===== config.mk =====
export PLATFORM = asap7
export DESIGN_NAME = adder_unit
export DESIGN_NICKNAME = d
export VERILOG_FILES = /design/src/rtl/adder_unit.sv
export SDC_FILE = /design/constraint.sdc
export NUM_CORES = 1
export LEC_CHECK = 0
export ABC_CLOCK_PERIOD_IN_PS = 763
export BUFFER_PORTS_ARGS = -buffer_cell BUFx4_ASAP7_75t_R
export CORE_AREA = 1.5 1.5 5.6 5.8
export CORNER = WC
export CTS_CLUSTER_DIAMETER = 8
export DETAILED_ROUTE_END_ITERATION = 8
export DIE_AREA = 0 0 7.1 7.3
export PLACE_DENSITY = 0.63
export REMOVE_ABC_BUFFERS = 1
export SLEW_MARGIN = 20
export SYNTH_ARGS = -nofsm -noshare
export SYNTH_HDL_FRONTEND = slang
export SYNTH_SLANG_ARGS = --single-unit

===== constraint.sdc =====
# times in ps, capacitances in fF
create_clock -name clk -period 763 [get_ports clk]
set_input_delay 152.6 -clock clk [delete_from_list [all_inputs] [get_ports clk]]
set_output_delay 152.6 -clock clk [all_outputs]
set_load 2 [all_outputs]

===== src/rtl/adder_unit.sv =====
// Pipelined unsigned adder: sum = a + b + cin at WIDTH+1 bits, LATENCY register stages.
// Define ADDER_UNIT_BACKPRESSURE_EN to add out_ready/in_ready flow control.
module adder_unit #(
    parameter int unsigned WIDTH   = 4,
    parameter int unsigned LATENCY = 1
) (
    input  logic             clk,
    input  logic             rst,
    input  logic             in_valid,
    input  logic [WIDTH-1:0] a,
    input  logic [WIDTH-1:0] b,
    input  logic             cin,
`ifdef ADDER_UNIT_BACKPRESSURE_EN
    input  logic             out_ready,
    output logic             in_ready,
`endif
    output logic             out_valid,
    output logic [WIDTH:0]   sum
);

    localparam int unsigned SW = WIDTH + 1;

    logic              out_ready_c;
    logic [SW-1:0]     add_c;
    logic [LATENCY-1:0] vld_c;
    logic [LATENCY-1:0] adv_c;
    logic [SW-1:0]     sum_c [LATENCY];

`ifdef ADDER_UNIT_BACKPRESSURE_EN
    assign out_ready_c = out_ready;
    assign in_ready    = adv_c[0];
`else
    assign out_ready_c = 1'b1;
`endif

    assign add_c = SW'(a) + SW'(b) + SW'(cin);

    for (genvar g = 0; g < LATENCY; g++) begin : g_stage
        logic          vin_c;
        logic [SW-1:0] din_c;
        logic          v_q, v_d;
        logic [SW-1:0] s_q, s_d;

        if (g == 0) begin : g_first
            assign vin_c = in_valid;
            assign din_c = add_c;
        end else begin : g_rest
            assign vin_c = vld_c[g-1];
            assign din_c = sum_c[g-1];
        end

        // A stage may move when the output drains or any slot at or above it is empty.
        assign adv_c[g] = out_ready_c || !(&vld_c[LATENCY-1:g]);

        always_comb begin
            v_d = v_q;
            s_d = s_q;
            if (adv_c[g]) begin
                v_d = vin_c;
                if (vin_c) begin
                    s_d = din_c;
                end
            end
        end

        always_ff @(posedge clk or posedge rst) begin
            if (rst) begin
                v_q <= 1'b0;
                s_q <= '0;
            end else begin
                v_q <= v_d;
                s_q <= s_d;
            end
        end

        assign vld_c[g] = v_q;
        assign sum_c[g] = s_q;
    end

    assign out_valid = vld_c[LATENCY-1];
    assign sum       = sum_c[LATENCY-1];

endmodule


==> impl_metrics.yaml, run 1 <==
logic_synthesis:
  synthArstFlopShare_pct: 100
  ys_seq_area_share_pct: 38.4
  synth_fa_ha_area_share_pct: 11.3
  synthesis.area_um2: 5.92
  synthDistinctLibCells: 19
  synth_xor_area_share_pct: 8.13
  synth.area.top_cells: "DFFASRHQNx1 38%, NAND2x1 8.9%, FAx1 6.9%"
  synth-compound-area-share_pct: 13.8
  synth_top_area_share_pct: 38.4
  ys.warnings.count: 1
  synth_most_common_cell: "INVx1"
  ys.flop_type: "DFFASRHQNx1"
  ys_top_cells_by_count: "9 x INVx1, 6 x DFFASRHQNx1, 6 x NAND2x1"
  synth_comb_area_leader: "simple AND/OR/NAND/NOR gates"
  syn_inst: 44
  yosys.area_share.simple_pct: 14.8
  synth_area_leader_cell: "DFFASRHQNx1"
  avgSynthCellArea_um2: 0.135
  ys_seq_elements: 6
setup_path:
  r2r_cells: 2
  crit_type: "input port to register"
  r2r_slack_ps: 576
  crit_chain: "BUFx4, FAx1, INVx1, FAx1, XOR2x2, XNOR2x2, OA21x2"
  end_kind: "register"
  worstPathArrival_ps: 426
  cpMaxStageDelayCell: "XOR2x2"
  crit_path_frequent_cell: "FAx1"
  worst_path_largest_cell_delay_ps: 52
  critPathRequiredTime_ps: 783
  crit_family: "XOR/XNOR gates"
  worst-path-max-fanout: 2
  reg2reg_from: "sum[3]"
  cp_num_cells: 7
  start_kind: "input port"
  r2r-end: "sum[3]"
  worst-path-buf-inv: 2
routing:
  vias: 402
  routedWlPerCell_um: 1.02
  route.detailed.drc: 0
  wirelength_m2_um: 33
  drt_iter0_drc: 4
  wl_um: 99
  ant_nets: 0
  vias_per_cell: 4.14
  route.m4.wl_um: 8
  top_layer_used: "M5"
  drt_first_pass_iters: 2
  dr_wl_m3_um: 40
floorplan:
  io-pin-count: 18
  core_area_um2: 16.4
  dieArea_um2: 51.8
  start_util_pct: 36.1
  placementRows: 15
  dieWidth_um: 7.10
  die_h_um: 7.30
cts:
  cts_resized: 0
  cts_setup_buffers: 0
  cts_buffers: 3
  cts_hold_buf: 0
  clock_sinks: 6
  clockBufferDepth: 2
  clk_latency_ps: 51
  cts_tree: "done"
  cts.htree.levels: 1
  cts_root_buf: "BUFx2"
  clkTransAtPathRegs_ps: 18
place:
  portBuffers: 17
  preCtsSetupSlack_ps: 300
  dpl.hpwl_um: 94.6
  gp_congestion: 0.464
  place_inst: 94
grt:
  grt_overflow: 0
  grt_max_degree: 9
  grt_first_pass_wirelength_um: 170
  grt_pass1_vias: 476
  track_usage_pct: 2.72
timing:
  fmax_mhz: 2460
  rsz0062_at_grt: "false"
  relSlewSlack_pct: 75.4
  finalSetupViolCount: 0
  fin_crit_ps: 407
  whs_ps: 98.6
  drv_slew: 0
  worst_slack_ps: 356
  final-hold-violation-count: 0
  period_share_pct: 53.3
  tightestPinTransition_ps: 78.6
  finClkSkew_ps: 0
  fin_tns_setup_ps: 0
min_path:
  hold_path_end: "sum[2]"
  hold_path.startpoint: "sum[2]"
  hold_depth: 2
  hp-class: "register to register"
finish:
  area_delta_synth_final_pct: 47.1
  fillerInstances: 106
  drive_gt1_share_pct: 49.3
  nets: 83
  instances_no_fill: 97
  antennaDiodeCount: 0
power_and_ir_drop:
  p_per_area_mw_per_mm2: 2660
  ir_worst_vdd_mv: 0.754
  total_power_mw: 0.0231
  p_leak_nw: 76.9
job:
  cap_violations: 0
outcome:
  outcome: "complete, no violations"
per-layer routing:
| metal | global-route usage, % | up-vias |
|---|---|---|
| M5 | 3.90 | 0 |
| M7 | 0 | - |
| M3 | 4.54 | 20 |
| M2 | 4.67 | 202 |
| M6 | 0 | 0 |
| M4 | 0.649 | 12 |
| M1 | - | 168 |
worst max-delay path by stage:
stage	start	to	slack (ps)
CTS	b[0]	sum[2]	354
global route	b[0]	sum[2]	344
floorplan	b[0]	sum[2]	351
global placement	b[0]	sum[2]	301
detailed placement	b[0]	sum[2]	300
finish	b[0]	sum[2]	356
flip-flops by register name (all words and copies together) (netlist names):
name       count
sum            5
out_valid      1
power breakdown:
| part | internal [mW] | switching, mW | leakage (nW) |
|---|---|---|---|
| Sequential | 0.00776 | 0.000537 | 15.7 |
| Clock | 0.00309 | 0.00234 | 2.83 |
| Combinational | 0.00546 | 0.00384 | 58.3 |
worst reg2reg max path: stages, from the launching register on:
cell	delay (ps)
DFFASRHQNx1	97
AOI21x1	22
OA211x2	40
through the flow:
stage / area (um^2) / utilization, %
3_3_place_gp: 8.49 / 51.7
5_1_grt: 8.70 / 53.1
3_5_place_dp: 8.49 / 51.7
2_1_floorplan: 5.88 / -
6_report: 8.70 / 53.1
4_1_cts: 8.70 / 53.1
cells by family (layout without fill, tap and decap cells):
group / count (synthesis) / in the layout
buf+inv: 12 / 30
simple gates: 10 / 10
compound gates: 8 / 8
flops: 6 / 6
fa+ha+maj: 4 / 4
xor+xnor: 3 / 3
other cells: 1 / 6
layout by cell type (no fill, tap or decap):
| master | n |
|---|---|
| TIEHIx1 | 6 |
| OR2x2 | 1 |
| DFFASRHQNx1 | 6 |
| OR3x1 | 1 |
| BUFx4 | 17 |
| AND3x1 | 1 |
| OA211x2 | 1 |
| NAND2x1 | 6 |
| INVx5 | 1 |
| FAx1 | 2 |
| INVx1 | 9 |
| XNOR2x2 | 1 |
| OA21x2 | 4 |
| MAJx2 | 2 |
| XOR2x2 | 2 |
| AOI21x1 | 1 |
| BUFx2 | 3 |
| AO21x1 | 2 |
| AND2x2 | 1 |
final cells by class:
type | count | area [um^2] | share of cell area (%)
Multi-Input combinational cell | 25 | 2.84 | 32.7
Inverter | 10 | 0.496 | 5.70
Timing Repair Buffer | 17 | 1.74 | 19.9
Sequential cell | 6 | 2.27 | 26.1
Clock buffer | 3 | 0.219 | 2.51
Tie cell | 6 | 0.262 | 3.02
Tap cell | 30 | 0.875 | 10.1
Note: power is estimated with default switching activity, not from simulation.
==> inputs of run 2 (changes only) <==
ABC_CLOCK_PERIOD_IN_PS = 421   (was 763)
clock period = 421 ps   (was 763 ps; I/O delays follow)
==> run 2 against run 1 <==
- clock power increased by 84%
- die area unchanged
- sequential share of layout area unchanged
- global-route usage decreased by 0.17 points
- final cell count unchanged
- non-clock buffer count unchanged
- critical path depth unchanged
==> impl_metrics.yaml, run 2 (synthesis gave the netlist of run 1 again) <==
finish:
  instances_no_fill: 97
  area_delta_synth_final_pct: 47.1
  final_cell_mix: "17 x BUFx4, 9 x INVx1, 6 x NAND2x1, 6 x DFFASRHQNx1, 6 x TIEHIx1"
  nets: 83
  drive_gt1_share_pct: 49.3
  antennaDiodeCount: 0
  utilization_pct: 53.1
  largest_reg_flops: 5
  fillerInstances: 108
  stdcell_area_um2: 8.70
  final_common_cell: "BUFx4"
timing:
  fin_tns_setup_ps: 0
  period_share_pct: 79.9
  fmax_mhz: 2970
  relSlewSlack_pct: 75.3
  final-hold-violation-count: 0
  fin_crit_ps: 336
  drv_slew: 0
  worst_slack_ps: 84.8
  finalSetupViolCount: 0
  tightestPinTransition_ps: 79.0
  rsz0062_at_grt: "false"
  finClkSkew_ps: 0
routing:
  ant_nets: 0
  drt_first_pass_iters: 2
  vias_per_cell: 4.14
  wl_um: 96
  route.detailed.drc: 0
  dr_wl_m3_um: 40
  vias: 402
  drt_iter0_drc: 4
  routedWlPerCell_um: 0.990
  route.m4.wl_um: 11
  wirelength_m2_um: 29
power_and_ir_drop:
  p_leak_nw: 76.9
  p_per_area_mw_per_mm2: 4820
  ir_worst_vdd_mv: 1.01
cts:
  cts_resized: 0
  cts_buffers: 3
  clock_sinks: 6
  clk_latency_ps: 52
  clkTransAtPathRegs_ps: 19
  cts_hold_buf: 0
  cts_tree: "done"
  cts_setup_buffers: 0
  clockBufferDepth: 2
  cts.htree.levels: 1
  cts_root_buf: "BUFx2"
place:
  portBuffers: 17
  gp_congestion: 0.467
  preCtsSetupSlack_ps: 25.4
  dpl.hpwl_um: 90.9
  placed_area_um2: 8.49
  place_inst: 94
floorplan:
  dieArea_um2: 51.8
  core_area_um2: 16.4
  dieWidth_um: 7.10
  die_h_um: 7.30
  placementRows: 15
  io-pin-count: 18
  start_util_pct: 36.1
setup_path:
  crit_type: "input port to register"
  end_kind: "register"
  critPathRequiredTime_ps: 442
  worst_path_largest_cell_delay_ps: 52
  crit_family: "XOR/XNOR gates"
  cpMaxStageDelayCell: "XOR2x2"
  worst-path-buf-inv: 2
  worst-path-max-fanout: 2
  crit_chain: "BUFx4, FAx1, INVx1, FAx1, XOR2x2, XNOR2x2, OA21x2"
  worstPathArrival_ps: 357
  start_kind: "input port"
  crit_path_frequent_cell: "FAx1"
grt:
  grt_overflow: 0
  grt_pass1_vias: 433
  track_usage_pct: 2.55
  grt_max_degree: 9
  grt_first_pass_wirelength_um: 156
outcome:
  outcome: "complete, no violations"
job:
  cap_violations: 0
min_path:
  hp-class: "input port to async pin"
-- run 2: final timing paths --
check	startpoint	endpoint	slack, ps	cells past startpoint
max	b[0]	sum[2]	85	7
max reg2reg	sum[3]	sum[3]	233	2
min	rst	sum[4]	58	2
min in group clk	in_valid	out_valid	58	1
min reg2reg	sum[4]	sum[4]	99	2
max in group asynchronous	rst	out_valid	341	2
-- run 2: stage by stage --
stage,power [mW],hold WS [ps]
2_1_floorplan,0.0252,65.3
6_report,0.0420,57.6
3_5_place_dp,0.0324,100
3_3_place_gp,0.0322,99.4
5_1_grt,0.0434,56.8
4_1_cts,0.0423,57.9
-- run 2: worst register-to-register path: cells and delay by family (launching register included) --
family,cells,stage delay [ps]
flops,1,97
compound gates,2,62
-- run 2: area by class of cell --
class	count	area, um^2	area share, %
clock buffers	3	0.219	2.51
inverters	10	0.496	5.70
multi-input cells	25	2.84	32.7
flip-flops and latches	6	2.27	26.1
well taps	30	0.875	10.1
tie cells	6	0.262	3.02
repair buffers	17	1.74	19.9
-- run 2: where the power goes --
part / switching, mW / total, mW / internal, mW
registers: 0.00100 / 0.0151 / 0.0141
clock network: 0.00442 / 0.0100 / 0.00560
logic: 0.00691 / 0.0169 / 0.00990
total: 0.0123 / 0.0420 / 0.0296
-- run 2: routing by layer --
layer | GRT usage [%] | up-vias | part of all wire, %
M7 | 0 | - | 0
M6 | 0 | 0 | 0
M5 | 3.90 | 0 | 17
M4 | 0.649 | 15 | 11
M3 | 4.41 | 25 | 42
M2 | 3.96 | 194 | 30
M1 | - | 168 | -
==> inputs of run 3 (changes only) <==
ABC_AREA = 1   (was not set)
ABC_CLOCK_PERIOD_IN_PS = 300   (was 421)
PLACE_DENSITY = 0.64   (was 0.63)
clock period = 300 ps   (was 421 ps; I/O delays follow)
==> run 3 against run 2 <==
- clock skew unchanged
- worst hold slack worse by 27 ps
- die area did not move
- global-route usage rose by 0.14 points
- critical path depth shrank 1
- non-clock buffer count is 3 higher
- combinational power grew 41%
- area after synthesis fell by 2.9%
- via count up 0.50%
- largest power group unchanged
- highest routed layer unchanged
==> impl_metrics.yaml, run 3 <==
floorplan:
  dieArea_um2: 51.8
  start_util_pct: 35.0
  placementRows: 15
  io-pin-count: 18
  die_h_um: 7.30
  dieWidth_um: 7.10
  core_area_um2: 16.4
routing:
  vias_per_cell: 4.00
  vias: 404
  wl_um: 96
  ant_nets: 0
  routedWlPerCell_um: 0.950
  drt_iter0_drc: 3
  drt_first_pass_iters: 2
  route.detailed.drc: 0
timing:
  fmax_mhz: 3480
  finClkSkew_ps: 0
  period_share_pct: 95.8
  finalSetupViolCount: 0
  tightestPinTransition_ps: 108
  fin_crit_ps: 287
  drv_slew: 0
  final-hold-violation-count: 0
  relSlewSlack_pct: 66.3
  rsz0062_at_grt: "false"
  fin_tns_setup_ps: 0
finish:
  stdcell_area_um2: 9.05
  final_cell_mix: "14 x BUFx4, 10 x INVx1, 6 x BUFx2, 6 x DFFASRHQNx1, 6 x TIEHIx1"
  final_common_cell: "BUFx4"
  largest_reg_flops: 5
  nets: 87
  area_delta_synth_final_pct: 57.6
  instances_no_fill: 101
  drive_gt1_share_pct: 39.4
  antennaDiodeCount: 0
min_path:
  hold_depth: 1
  hp-class: "input port to register"
cts:
  clockBufferDepth: 2
  cts_buffers: 3
  clkTransAtPathRegs_ps: 18
  clock_sinks: 6
  cts_root_buf: "BUFx2"
  cts.htree.levels: 1
  clk_latency_ps: 51
  cts_hold_buf: 0
  cts_tree: "done"
grt:
  grt_overflow: 0
  grt_first_pass_wirelength_um: 174
  grt_pass1_vias: 440
  track_usage_pct: 2.69
  grt_max_degree: 7
power_and_ir_drop:
  total_power_mw: 0.0574
  p_leak_nw: 79.8
  p_per_area_mw_per_mm2: 6340
  ir_worst_vdd_mv: 1.96
setup_path:
  critPathRequiredTime_ps: 319
  crit_chain: "BUFx4f, FAx1, INVx4, FAx1, NOR2x1, AO21x1"
  cpMaxStageDelayCell: "FAx1"
  r2r_cells: 3
  crit_path_frequent_cell: "FAx1"
  crit_type: "input port to register"
  end_kind: "register"
  worst-path-max-fanout: 2
  worst_path_largest_cell_delay_ps: 89
  worstPathArrival_ps: 306
  start_kind: "input port"
place:
  portBuffers: 17
  gp_congestion: 0.477
  place_inst: 97
  dpl.hpwl_um: 91.4
  placed_area_um2: 8.72
logic_synthesis:
  ys_seq_area_share_pct: 39.6
  syn_inst: 43
  synthesis.area_um2: 5.75
  avgSynthCellArea_um2: 0.134
  synth_most_common_cell: "INVx1"
  synthDistinctLibCells: 16
  ys_top_cells_by_count: "10 x INVx1, 6 x DFFASRHQNx1, 5 x NAND2x1"
  ys.warnings.count: 1
  ys_seq_elements: 6
  ys.flop_type: "DFFASRHQNx1"
  synth_area_leader_cell: "DFFASRHQNx1"
  synthArstFlopShare_pct: 100
  synth.area.top_cells: "DFFASRHQNx1 40%, INVx1 7.6%, NAND2x1 7.6%"
  synth_top_area_share_pct: 39.6
job:
  cap_violations: 0
outcome:
  outcome: "complete, no violations"
-- run 3: changes by cell type in the layout (fill, tap and decap cells not counted), sizes merged, moves of 2 or more --
cell   previous run  this run
INV              10        12
OAI21             0         3
BUF              20        23
NOR2              0         4
MAJ               2         0
OA21              4         0
-- run 3: where the power goes --
part,total (mW),internal (mW),leakage (nW),switching [mW]
Combinational,0.0239,0.0127,62.6,0.0112
Clock,0.0136,0.00786,2.83,0.00579
Sequential,0.0198,0.0187,14.3,0.00109
Total,0.0574,0.0393,79.8,0.0180
-- run 3: layout make-up --
class	instances	area, um^2
multi-input cells	24	2.84
well taps	30	0.875
fillers	101	7.35
inverters	12	0.583
clock buffers	3	0.219
repair buffers	20	2.00
flip-flops and latches	6	2.27
tie cells	6	0.262
-- run 3: per-layer routing --
| layer | wire [um] | vias to the layer above | global-route usage (%) | share of wire, % |
|---|---|---|---|---|
| M3 | 41 | 23 | 4.92 | 43 |
| M7 | 0 | - | 0 | 0 |
| M1 | - | 171 | - | - |
| M4 | 5 | 12 | 0.406 | 5.2 |
| M6 | 0 | 0 | 0 | 0 |
| M5 | 14 | 0 | 2.80 | 15 |
| M2 | 35 | 198 | 5.23 | 36 |
-- run 3: worst paths after layout --
kind                          start        end  slack (ps)
max                             cin     sum[1]          13
min                        in_valid  out_valid          31
max reg2reg                  sum[3]     sum[3]         127
min reg2reg                  sum[4]     sum[4]          81
max in group asynchronous       rst     sum[3]         243
min in group asynchronous       rst  out_valid          36
-- run 3: worst max-delay path, delay by kind of cell --
family                     cells  cell delay, ps
buffers and inverters          2              47
adders and majority gates      2             149
and+or+nand+nor                1              22
AOI/OAI and AO/OA              1              27
-- run 3: per-stage QoR --
stage | util, % | setup WS (ps) | hold slack, ps
final | 55.2 | 12.7 | 30.6
after global routing | 55.2 | 3.09 | 28.3
after CTS | 55.2 | 9.84 | 30.1
after detailed placement | 53.2 | -58.4 | 82.1
after global placement | 53.2 | -52.3 | 82.3
after floorplan | - | -18.5 | 41.1
-- run 3: what timing repair did --
action | in CTS | in global routing
endpoints found under the setup margin | 1 | 0
gates resized for setup | 3 | 0
hold endpoints to repair | 0 | 0
setup buffers | 1 | 0
-- run 3: kinds of logic (layout without fill, tap and decap cells) --
group / Yosys count / in the layout / synth area share (%)
xor gates and xnor gates: 3 / 3 / 8.88
DFF: 6 / 6 / 39.6
adders and majority gates: 2 / 2 / 7.11
buffers and inverters: 12 / 35 / 10.2
other: 1 / 6 / 0.761
AOI/OAI and AO/OA: 9 / 9 / 17.3
and+or+nand+nor: 10 / 10 / 16.2
